--- src/rtl/seq_mult_deser.sv ---
// rtl/seq_mult_deser.sv - collects LSB-first product digits into an extended product word
// Each completed product goes into a one-entry valid/ready output buffer.
module seq_mult_deser #(
    parameter int P         = 2,
    parameter int MAX_WIDTH = 16
) (
    input  logic                           clk,
    input  logic                           rst_n,
    input  logic                           start,
    input  logic [$clog2(MAX_WIDTH/P)+1:0] bit_size,
    input  logic                           signed_mode,
    input  logic                           in_valid,
    input  logic [P-1:0]                   in_digit,
    output logic                           busy,
    output logic                           out_valid,
    input  logic                           out_ready,
    output logic [2*MAX_WIDTH-1:0]         out_product,
    output logic                           overrun
);

    localparam int MAX_D = MAX_WIDTH / P;
    localparam int ND    = 2 * MAX_D;
    localparam int BW    = $clog2(MAX_D) + 2;
    localparam int CW    = (ND > 1) ? $clog2(ND) : 1;
    localparam int OW    = 2 * MAX_WIDTH;
    localparam logic [BW-1:0] MAX_D_B = BW'(MAX_D);

    logic [CW-1:0] r_cnt;
    logic [CW-1:0] r_last;
    logic          r_signed;
    logic          r_busy;
    logic [OW-1:0] r_asm;
    logic          r_valid;
    logic [OW-1:0] r_product;
    logic          r_overrun;

    logic [BW-1:0] w_nd;
    logic [CW-1:0] w_last_init;
    logic          w_cap;
    logic          w_done;
    logic          w_sign;
    logic          w_free;
    logic [OW-1:0] w_ext;

    always_comb begin
        w_nd = bit_size;
        if (bit_size == '0)
            w_nd = BW'(1);
        else if (bit_size > MAX_D_B)
            w_nd = MAX_D_B;
    end

    // Index of the final digit: a product has twice as many digits as an operand.
    assign w_last_init = CW'({w_nd, 1'b0} - (BW+1)'(1));

    assign w_cap  = r_busy && in_valid && !start;
    assign w_done = w_cap && (r_cnt == r_last);
    assign w_free = !r_valid || out_ready;

    // The final digit carries the product MSB, so it alone decides the extension.
    assign w_sign = r_signed & in_digit[P-1];

    always_comb begin
        w_ext = '0;
        for (int j = 0; j < ND; j++) begin
            if (CW'(j) == r_cnt)
                w_ext[j*P +: P] = in_digit;
            else if (CW'(j) < r_cnt)
                w_ext[j*P +: P] = r_asm[j*P +: P];
            else
                w_ext[j*P +: P] = {P{w_sign}};
        end
    end

    always_ff @(posedge clk or negedge rst_n) begin
        if (!rst_n) begin
            r_cnt     <= '0;
            r_last    <= '0;
            r_signed  <= 1'b0;
            r_busy    <= 1'b0;
            r_asm     <= '0;
            r_valid   <= 1'b0;
            r_product <= '0;
            r_overrun <= 1'b0;
        end else begin
            if (r_valid && out_ready)
                r_valid <= 1'b0;

            if (start) begin
                r_last    <= w_last_init;
                r_signed  <= signed_mode;
                r_cnt     <= '0;
                r_asm     <= '0;
                r_overrun <= 1'b0;
                r_busy    <= 1'b1;
            end else if (w_done) begin
                r_busy <= 1'b0;
                r_cnt  <= '0;
                if (w_free) begin
                    r_product <= w_ext;
                    r_valid   <= 1'b1;
                end else begin
                    r_overrun <= 1'b1;
                end
            end else if (w_cap) begin
                r_asm[r_cnt*P +: P] <= in_digit;
                r_cnt               <= r_cnt + CW'(1);
            end
        end
    end

    assign busy        = r_busy;
    assign out_valid   = r_valid;
    assign out_product = r_product;
    assign overrun     = r_overrun;

endmodule

--- config.mk ---
export PLATFORM = asap7
export DESIGN_NAME = seq_mult_deser
export DESIGN_NICKNAME = d
export VERILOG_FILES = /design/src/rtl/seq_mult_deser.sv
export SDC_FILE = /design/constraint.sdc
export NUM_CORES = 1
export LEC_CHECK = 0
export BUFFER_PORTS_ARGS = -buffer_cell BUFx2_ASAP7_75t_R
export CAP_MARGIN = 15
export CORE_ASPECT_RATIO = 2
export CORE_MARGIN = 0.75
export CORE_UTILIZATION = 50
export CORNER = TC
export CTS_CLUSTER_DIAMETER = 50
export DETAILED_ROUTE_END_ITERATION = 7
export HOLD_SLACK_MARGIN = 8.0
export PLACE_DENSITY = 0.71
export SETUP_SLACK_MARGIN = 5.0
export SKIP_LAST_GASP = 1
export SLEW_MARGIN = 20
export SYNTH_ARGS = -nofsm -noshare
export SYNTH_HDL_FRONTEND = slang
export SYNTH_SLANG_ARGS = --single-unit
--- constraint.sdc ---
# times in ps, capacitances in fF
create_clock -name clk -period 730 [get_ports clk]
set_input_delay 182.5 -clock clk [delete_from_list [all_inputs] [get_ports clk]]
set_output_delay 182.5 -clock clk [all_outputs]
set_load 2 [all_outputs]
==> reports/qor.yml, run 1 <==
routing:
  detailroute.via_count: 4850
  postRouteAntennaNets: 0
  detail_route.drc_violations: 0
  routed_via_density: 7.14
  drt_pass1_iterations: 5
  wl_um: 1470
  first_iter_violations: 114
  routedWlPerCell_um: 2.16
sta:
  final-setup-viol-count: 0
  number_of_hold_violations_in_the_final_report: 0
  tightestPinTransition_ps: 231
  total_negative_setup_slack_ps: 0
  unrepaired_setup_endpoints_after_global_routing: "no"
  timing.slew.headroom_pct: 27.7
  finalClockSkew_ps: 4.94
  max_freq_mhz: 2110
  slew_viol_final: 0
  final.period_utilization_pct: 64.8
  post-route-min-period_ps: 473
finish:
  antenna_cells: 0
  finish.net_count: 568
  layout.cells.non_filler: 679
  share_of_layout_cells_above_drive_strength_1_pct: 25.6
  area_overhead_of_the_layout_relative_to_synthesis_pct: 13.0
  final_cell_mix: "DFFASRHQNx1_ASAP7_75t_R (74), TIEHIx1_ASAP7_75t_R (74), INVx1_ASAP7_75t_R (56)"
cts:
  cts.hold.buffers_added: 0
  maximum_number_of_buffers_from_clock_root_to_sink: 2
  clkSlewWorstSetupHoldPaths_ps: 22
  cts_inserted_buffers: 9
  cts_max_level: 3
  worst_skew_pair.late_latency_ps: 65
  clock_tree_from_tritoncts: "done"
  cts_resized: 0
  buffers_inserted_during_post_cts_setup_optimization: 0
  numClockSinks: 74
  ctsRootBufferMaster: "BUFx4_ASAP7_75t_R"
yosys:
  synthesis.area_um2: 67.4
  postSynth.topFlopCell: "DFFASRHQNx1_ASAP7_75t_R"
  asyncSetResetFlopFracSynth_pct: 100
  postSynthCellCount: 458
  yosysWarnings: 1
  synth.ff_latch_count: 74
  yosysUniqueCellTypes: 38
  yosysSeqAreaShare_pct: 41.6
  syn_area_per_cell_um2: 0.147
worst_setup_path:
  critPathRequiredTime_ps: 774
  cp_data_arrival_time_ps: 517
  r2r-end: "out_product[17]"
  category_of_the_worst_setup_path_launch_point: "primary input"
  flop_to_flop_setup_slack_ps: 294
  path_class: "primary input to flop"
  r2r.worst_path.cells: 4
  critical_path_sink_type: "flop"
  worst_flop_to_flop_path_startpoint: "r_last[1]"
  cp_max_fo: 23
global_routing:
  grt.total_usage_pct: 10.5
  via_count_of_the_first_global_routing_pass: 4520
  grt_first_pass_wirelength_um: 2360
  grt_overflow: 0
  grt_start_max_net_pins: 52
power_and_ir_drop:
  pwr_density_cell_nw_per_um2: 2630
  vdd_ir_drop_max_mv: 0.992
  power.static_leakage_uw: 0.0529
die:
  floorplan.die.width_um: 9.71
  design.die.area_um2: 174
  design.portCount: 48
  initial_core_util_pct: 51.0
  die_h_um: 17.9
  placement_rows: 60
  fp.coreArea_um2: 132
worst_hold_path:
  hold_depth: 1
  hold_path_class: "flop to flop"
  worstHoldEndpoint: "out_product[29]"
  hold_path.startpoint: "out_product[29]"
place:
  place.detailed.instances: 664
  detailedPlacementHpwl_um: 1050
  place_congestion: 0.542
  port-buffer-count: 47
outcome:
  outcome: "completed"
run:
  maxCapViolCount: 0
power by group:
part | internal, uW | leakage (uW) | switching, uW
sequential | 81.1 | 0.0119 | 2.39
combinational | 14.2 | 0.0390 | 26.4
clock | 33.7 | 0.00191 | 42.4
total | 129 | 0.0529 | 71.2
cells by family (layout without fill, tap and decap cells):
kind of cell	Yosys count	in the layout	share of synthesized area [%]
AO/OA/AOI/OAI	160	160	30.6
XOR/XNOR	5	5	1.19
buffers and inverters	96	124	8.81
flip-flops	74	74	41.6
other	1	74	0.0649
AND/OR/NAND/NOR	122	122	17.7
metal layers:
layer | up-vias | GRT usage, % | wire length (um)
M7 | - | 0 | 0
M6 | 0 | 0 | 0
M5 | 0 | 3.02 | 38
M4 | 40 | 2.32 | 111
M3 | 295 | 24.0 | 826
M2 | 2732 | 21.6 | 490
M1 | 1783 | - | -
worst max-delay path, stage by stage:
cell                 delay [ps]
BUFx2_ASAP7_75t_R            17
OR2x2_ASAP7_75t_R            24
AND5x1_ASAP7_75t_R           71
NAND2x1_ASAP7_75t_R         141
OA31x2_ASAP7_75t_R           69
synthesized netlist by cell type, types with 13 or more instances:
| library cell | instances | area, um^2 |
|---|---|---|
| AND4x1_ASAP7_75t_R | 14 | 1.43 |
| OA21x2_ASAP7_75t_R | 25 | 2.55 |
| NAND2x1_ASAP7_75t_R | 23 | 2.01 |
| AND3x1_ASAP7_75t_R | 15 | 1.31 |
| OR3x1_ASAP7_75t_R | 17 | 1.49 |
| AO32x1_ASAP7_75t_R | 13 | 1.52 |
| AND2x2_ASAP7_75t_R | 15 | 1.31 |
| DFFASRHQNx1_ASAP7_75t_R | 74 | 28.1 |
| NOR2x1_ASAP7_75t_R | 14 | 1.22 |
| OA211x2_ASAP7_75t_R | 14 | 1.63 |
| OAI22x1_ASAP7_75t_R | 25 | 3.65 |
| AO21x1_ASAP7_75t_R | 26 | 2.27 |
| BUFx2_ASAP7_75t_R | 29 | 2.11 |
| INVx1_ASAP7_75t_R | 56 | 2.45 |
cell type report:
type / count / area, um^2
repair buffers: 53 / 3.95
fillers: 750 / 56.0
clock inverters: 4 / 0.321
well taps: 120 / 3.50
inverters: 56 / 2.45
clock buffers: 11 / 1.27
tie cells: 74 / 3.24
flip-flops and latches: 74 / 28.1
multi-input cells: 287 / 33.3
flip-flops by register name (all words and copies together) (netlist names):
name and count:
busy 1, r_last 4, r_cnt 4, overrun 1, out_product 32, r_signed 1, out_valid 1, r_asm 30
worst max-delay path by stage:
stage                   start         endpoint  slack [ps]
floorplan               start        r_asm[11]         353
global placement    out_ready  out_product[17]         192
detailed placement  out_ready  out_product[17]         189
CTS                 out_ready  out_product[17]         259
global route        out_ready  out_product[17]         246
finish              out_ready  out_product[17]         257
stage by stage:
stage          hold slack [ps]  utilization, %  setup WS (ps)  cell area [um^2]  power (uW)
3_5_place_dp              56.9            56.4            189              74.5         126
3_3_place_gp              56.7            56.4            192              74.5         126
4_1_cts                   56.5            57.6            259              76.1         201
5_1_grt                   58.4            57.6            246              76.1         207
6_report                  56.6            57.6            257              76.1         200
2_1_floorplan             54.4               -            353              70.6         119
Power figures use the tool's default switching activity.
==> run 2: changes to the inputs <==
ABC_AREA = 1   (was unset)
PLACE_DENSITY = 0.73   (was 0.71)
clock period = 386 ps   (was 730 ps; I/O delays follow)
==> run 2 against run 1 <==
Effect of this change: design area grew 9.8%; via count grew 0.29%; highest routed layer unchanged; critical path depth grew 1; area after synthesis grew 7.0%; critical path type is now flop to flop; sequential power grew 71%; core utilization grew 1.3 points.
==> reports/qor.yml, run 2 <==
worst_setup_path:
  r2r-end: "out_product[8]"
  path_class: "flop to flop"
  cp_max_fo: 13  # -43%
  flop_to_flop_setup_slack_ps: 51  # -242 ps
  cp_data_arrival_time_ps: 391  # -126 ps
  critPathRequiredTime_ps: 443  # -332 ps
  critical_path_sink_type: "flop"
  worst_flop_to_flop_path_startpoint: "r_cnt[2]"
  category_of_the_worst_setup_path_launch_point: "flop"
  r2r.worst_path.cells: 6  # +2
run:
  maxCapViolCount: 0  # unchanged
sta:
  unrepaired_setup_endpoints_after_global_routing: "no"
  timing.slew.headroom_pct: 54.8  # +27 points
  tightestPinTransition_ps: 145  # -86.7 ps
  slew_viol_final: 0  # unchanged
  post-route-min-period_ps: 335
  finalClockSkew_ps: 4.08  # -0.862 ps
  final-setup-viol-count: 0  # unchanged
  setup_slack_ps: 51.3  # -206 ps
  max_freq_mhz: 2990
  final.period_utilization_pct: 86.7
  number_of_hold_violations_in_the_final_report: 0  # unchanged
  total_negative_setup_slack_ps: 0  # unchanged
power_and_ir_drop:
  power.static_leakage_uw: 0.0613  # +16%
  power.sequential.fraction_pct: 36.6  # -5.1 points
  pwr_density_cell_nw_per_um2: 4670  # +78%
  total_switching_power_uw: 134  # +88%
  clock_power_share_pct: 43.3  # +5.3 points
  cell_internal_pwr_uw: 257  # +99%
  vdd_ir_drop_max_mv: 2.06  # +110%
  power.share.switching_pct: 34.3  # -1.3 points
  logic_gate_share_of_total_power_pct: 20.1  # -0.2 points
outcome:
  outcome: "completed"
routing:
  postRouteAntennaNets: 0  # unchanged
  routed_via_density: 6.08  # -15%
  drt_pass1_iterations: 4  # -1
  routedWlPerCell_um: 1.75  # -19%
  wl_um: 1400  # -4.8%
  detail_route.drc_violations: 0  # unchanged
  detailroute.via_count: 4864  # +0.29%
  first_iter_violations: 97  # -15%
cts:
  clock_tree_from_tritoncts: "done"
  cts_resized: 0  # unchanged
  maximum_number_of_buffers_from_clock_root_to_sink: 2  # unchanged
  cts_max_level: 3  # unchanged
  cts.hold.buffers_added: 0  # unchanged
  cts_inserted_buffers: 9  # unchanged
  ctsRootBufferMaster: "BUFx4_ASAP7_75t_R"
  buffers_inserted_during_post_cts_setup_optimization: 0  # unchanged
  numClockSinks: 74  # unchanged
  clkSlewWorstSetupHoldPaths_ps: 23  # about the same
  worst_skew_pair.late_latency_ps: 64  # about the same
yosys:
  yosysUniqueCellTypes: 29  # -24%
  syn_area_per_cell_um2: 0.131  # -11%
  postSynth.topFlopCell: "DFFASRHQNx1_ASAP7_75t_R"
  synth_commonest_cells: "OAI21x1_ASAP7_75t_R (95), NAND2x1_ASAP7_75t_R (83), INVx1_ASAP7_75t_R (82)"
  synthesis.area_um2: 72.1  # +7.0%
  yosysSeqAreaShare_pct: 38.9  # -2.7 points
  synth_top_cell_area_share_pct: 38.9  # -2.7 points
  synth.ff_latch_count: 74  # unchanged
  post_synth_main_area_contributors: "DFFASRHQNx1_ASAP7_75t_R (39%), OAI21x1_ASAP7_75t_R (15%), NAND2x1_ASAP7_75t_R (10%)"
  yosysWarnings: 1  # unchanged
  asyncSetResetFlopFracSynth_pct: 100  # unchanged
  synth_top_cell_by_area: "DFFASRHQNx1_ASAP7_75t_R"
  synth.most_common_cell: "OAI21x1_ASAP7_75t_R"
  postSynthCellCount: 551  # +20%
finish:
  area_overhead_of_the_layout_relative_to_synthesis_pct: 15.9
  largest_register_ff_count: 32  # unchanged
  share_of_layout_cells_above_drive_strength_1_pct: 18.8  # -6.8 points
  finish.net_count: 684  # +20%
  n_fill_cell: 830  # +11%
  antenna_cells: 0  # unchanged
  final_cell_mix: "OAI21x1_ASAP7_75t_R (95), NAND2x1_ASAP7_75t_R (83), INVx1_ASAP7_75t_R (82)"
  mostFrequentLayoutCell: "OAI21x1_ASAP7_75t_R"
place:
  place_congestion: 0.563  # +3.9%
  port-buffer-count: 47  # unchanged
  detailedPlacementHpwl_um: 1090  # +3.6%
  post-place-ws_ps: 56.2  # -133 ps
die:
  design.portCount: 48  # unchanged
  initial_core_util_pct: 50.8  # -0.19 points
  floorplan.die.width_um: 9.99  # +2.9%
  die_h_um: 18.5  # +3.2%
  fp.coreArea_um2: 142  # +7.4%
  design.die.area_um2: 185  # +6.2%
  placement_rows: 62  # +3.3%
global_routing:
  grt_start_max_net_pins: 44  # -15%
  grt_overflow: 0  # unchanged
  via_count_of_the_first_global_routing_pass: 4875  # +7.9%
  grt_first_pass_wirelength_um: 2320  # -1.9%
  grt.total_usage_pct: 9.98  # -0.56 points
worst_hold_path:
  hold_path_class: "primary input to async pin"
==> run 2: through the flow <==
step / cell area [um^2] / std cells / total power [uW] / util, % / hold slack, ps
after floorplan: 75.3 / 624 / 208 / - / 56.5
after CTS: 83.6 / 800 / 393 / 58.9 / 48.9
after detailed placement: 81.6 / 784 / 225 / 57.5 / 58.8
after global placement: 81.6 / 784 / 225 / 57.5 / 58.6
final: 83.6 / 800 / 390 / 58.9 / 49.4
after global routing: 83.6 / 800 / 403 / 58.9 / 46.6
==> run 2: critical path: stages, from the launching register on <==
cell and delay [ps]:
DFFASRHQNx1_ASAP7_75t_R 107, NAND2x1_ASAP7_75t_R 53, INVx1_ASAP7_75t_R 59, NAND2x1_ASAP7_75t_R 46, OA21x2_ASAP7_75t_R 29, OA21x2_ASAP7_75t_R 22
OAI21x1_ASAP7_75t_R 9
==> run 2: power groups by stage <==
stage                     combinational, uW  clock, uW  sequential (uW)
final                                  78.4        169              143
after floorplan                        63.1          0              145
after detailed placement               78.3          0              147
after CTS                              78.5        171              143
after global placement                 77.5          0              147
after global routing                   82.8        177              143
==> run 2: final cells by class <==
class	count	area [um^2]	area share (%)
repair buffers	62	4.97	5.95
flip-flops and latches	74	28.1	33.6
tie cells	74	3.24	3.87
inverters	88	3.95	4.73
well taps	124	3.62	4.33
clock buffers	16	2.00	2.39
multi-input cells	362	37.7	45.2
==> run 2: worst max-delay path by stage <==
stage	startpoint	endpoint	depth (start not counted)
after floorplan	start	r_asm[6]	8
after global placement	r_cnt[2]	out_product[28]	6
after detailed placement	r_cnt[2]	out_product[29]	6
after CTS	r_cnt[2]	out_product[8]	6
after global routing	r_cnt[2]	out_product[24]	6
final	r_cnt[2]	out_product[8]	6
==> run 2: routing by layer <==
layer | global-route usage (%) | routed length (um) | vias to the layer above | share of wire, %
M3 | 23.6 | 817 | 200 | 59
M6 | 0 | 0 | 0 | 0
M2 | 18.2 | 432 | 2712 | 31
M1 | - | - | 1900 | -
M4 | 2.14 | 92 | 52 | 6.6
M7 | 0 | 0 | - | 0
M5 | 3.91 | 53 | 0 | 3.8
==> run 2: cell families after synthesis <==
| family | after synthesis | synth area share, % |
|---|---|---|
| XOR/XNOR | 4 | 0.950 |
| buffers and inverters | 114 | 8.68 |
| other | 1 | 0.0607 |
| AO/OA/AOI/OAI | 157 | 25.3 |
| AND/OR/NAND/NOR | 201 | 26.1 |
| flip-flops | 74 | 38.9 |
==> run 3: changes to the inputs <==
clock period = 270 ps   (was 386 ps; I/O delays follow)
==> run 3 against run 2 <==
Effect of this change: total power rose by 39%; die area did not move; worst setup slack worse by 47 ps; count of clock-buffer cells in the layout down 2; first-iteration DRC count shrank 14%; critical endpoint is now r_asm[13].
==> reports/qor.yml, run 3 (synthesis results as in run 2) <==
outcome:
  outcome: "completed"
cts:
  cts.hold.buffers_added: 0  # unchanged
  clkSlewWorstSetupHoldPaths_ps: 20  # -3 ps
  maximum_number_of_buffers_from_clock_root_to_sink: 2  # unchanged
  numClockSinks: 74  # unchanged
  clock_tree_from_tritoncts: "done"
  worst_skew_pair.late_latency_ps: 63  # about the same
  ctsRootBufferMaster: "BUFx4_ASAP7_75t_R"
  cts_max_level: 3  # unchanged
  cts_inserted_buffers: 9  # unchanged
routing:
  wl_um: 1390  # -0.57%
  routed_via_density: 5.88  # -3.2%
  first_iter_violations: 83  # -14%
  postRouteAntennaNets: 0  # unchanged
  detailroute.via_count: 4924  # +1.2%
  drt_pass1_iterations: 3  # -1
  routedWlPerCell_um: 1.66  # -5.0%
  detail_route.drc_violations: 0  # unchanged
worst_setup_path:
  r2r-end: "r_asm[13]"
  cp_max_fo: 11  # -2
  cpMostUsedCell: "NAND2x1_ASAP7_75t_R"
  timing.critical_path.slowest_stage_cell: "DFFASRHQNx1_ASAP7_75t_R"
  cp_data_arrival_time_ps: 312  # -80 ps
  critPathRequiredTime_ps: 316  # -127 ps
  r2r.worst_path.cells: 7  # +1
  flop_to_flop_setup_slack_ps: 4  # -47 ps
  timing.critical_path.cells: "BUFx6f -> INVx2 -> NOR2x1 -> NAND2x1 -> AND2x2 -> OAI21x1 -> NAND2x1"
  worst_flop_to_flop_path_startpoint: "r_cnt[3]"
  critical_path_s_largest_stage_delay_ps: 69  # -38 ps
  critical_path_sink_type: "flop"
  path_class: "flop to flop"
  category_of_the_worst_setup_path_launch_point: "flop"
sta:
  post-route-min-period_ps: 266  # -68.7 ps
  slew_viol_final: 0  # unchanged
  finalClockSkew_ps: 4.41  # +0.329 ps
  final.period_utilization_pct: 98.5  # +12 points
  final-setup-viol-count: 0  # unchanged
  timing.slew.headroom_pct: 52.7  # -2.1 points
  number_of_hold_violations_in_the_final_report: 0  # unchanged
  max_freq_mhz: 3760  # +26%
  hold-worst-slack_ps: 23.0  # -26.5 ps
  tightestPinTransition_ps: 151  # +6.68 ps
  unrepaired_setup_endpoints_after_global_routing: "yes"
power_and_ir_drop:
  fin_total_pwr_uw: 544  # +39%
  vdd_ir_drop_max_mv: 2.59  # +26%
  power.static_leakage_uw: 0.0707  # +15%
  pwr_density_cell_nw_per_um2: 6200  # +33%
die:
  floorplan.die.width_um: 9.99  # unchanged
  die_h_um: 18.5  # unchanged
  design.portCount: 48  # unchanged
  fp.coreArea_um2: 142  # unchanged
  design.die.area_um2: 185  # unchanged
  initial_core_util_pct: 50.8  # unchanged
  placement_rows: 62  # unchanged
global_routing:
  grt_start_max_net_pins: 75  # +70%
  grt_first_pass_wirelength_um: 2290  # -1.1%
  via_count_of_the_first_global_routing_pass: 4906  # +0.64%
  grt.total_usage_pct: 9.88  # -0.10 points
  grt_overflow: 0  # unchanged
place:
  detailedPlacementHpwl_um: 1130  # +3.5%
  place.detailed.instances: 815  # +4.0%
  place_congestion: 0.579  # +2.8%
  port-buffer-count: 47  # unchanged
finish:
  largest_register_ff_count: 32  # unchanged
  finish.utilization_pct: 61.9  # +3.0 points
  final_cell_mix: "OAI21x1_ASAP7_75t_R (95), INVx1_ASAP7_75t_R (81), NAND2x1_ASAP7_75t_R (81)"
  finish.net_count: 722  # +5.6%
  antenna_cells: 0  # unchanged
  mostFrequentLayoutCell: "OAI21x1_ASAP7_75t_R"
  area_overhead_of_the_layout_relative_to_synthesis_pct: 21.8
  layout.cells.non_filler: 837  # +4.6%
  share_of_layout_cells_above_drive_strength_1_pct: 23.7  # +4.9 points
worst_hold_path:
  hold_path_class: "primary input to flop"
  hold_path.startpoint: "signed_mode"
  worstHoldEndpoint: "r_signed"
  hold_depth: 2
run:
  maxCapViolCount: 0  # unchanged
run 3: cell types whose count changed in the layout (fill, tap and decap cells not counted), sizes merged:
cell / delta
INV: +1
BUF: +36
run 3: report_power, final:
part	switching (uW)	internal, uW	leakage (uW)
sequential	5.46	197	0.0108
clock	103	112	0.00214
combinational	81.4	45.0	0.0578
total	190	354	0.0707
run 3: how the worst max path moves through the flow:
stage	startpoint	end	slack, ps	cells past startpoint
2_1_floorplan	start	r_asm[6]	5	8
3_3_place_gp	in_digit[1]	out_product[9]	9	7
3_5_place_dp	r_cnt[2]	out_product[3]	7	8
4_1_cts	r_cnt[2]	out_product[1]	8	8
5_1_grt	r_cnt[3]	r_asm[13]	-3	7
6_report	r_cnt[3]	r_asm[13]	4	7
run 3: stage by stage:
step,cell area (um^2),setup TNS [ps],setup WS (ps)
detailed placement,84.8,0,6.80
CTS,86.5,0,7.88
floorplan,75.3,0,5.11
finish,87.8,0,3.97
global placement,84.8,0,8.97
global route,87.8,-5.30,-2.83
run 3: worst max-delay path, delay by kind of cell (launching register included):
kind | cells | cell delay [ps]
flip-flops | 1 | 69
AND/OR/NAND/NOR | 4 | 112
buffers and inverters | 2 | 50
AO/OA/AOI/OAI | 1 | 12
run 3: layer usage:
metal  vias to the layer above  wire length, um  global-route usage (%)
M1                        1972                -                       -
M2                        2715              425                    18.4
M3                         197              835                    23.6
M4                          40               84                    2.18
M5                           0               43                    3.13
M6                           0                0                       0
M7                           -                0                       0
run 3: what timing repair did:
item / in CTS / in global routing
gates resized for setup: 0 / 13
setup buffers: 0 / 7
setup endpoints to repair: 0 / 52
run 3: area by class of cell:
| cell class | instances | area [um^2] |
|---|---|---|
| fill | 795 | 54.1 |
| multi-input combinational | 362 | 38.0 |
| sequential | 74 | 28.1 |
| timing repair buffer | 100 | 9.20 |
| inverter | 88 | 3.97 |
| tap | 124 | 3.62 |
| tie | 74 | 3.24 |
| clock buffer | 14 | 1.65 |
| clock inverter | 1 | 0.0729 |
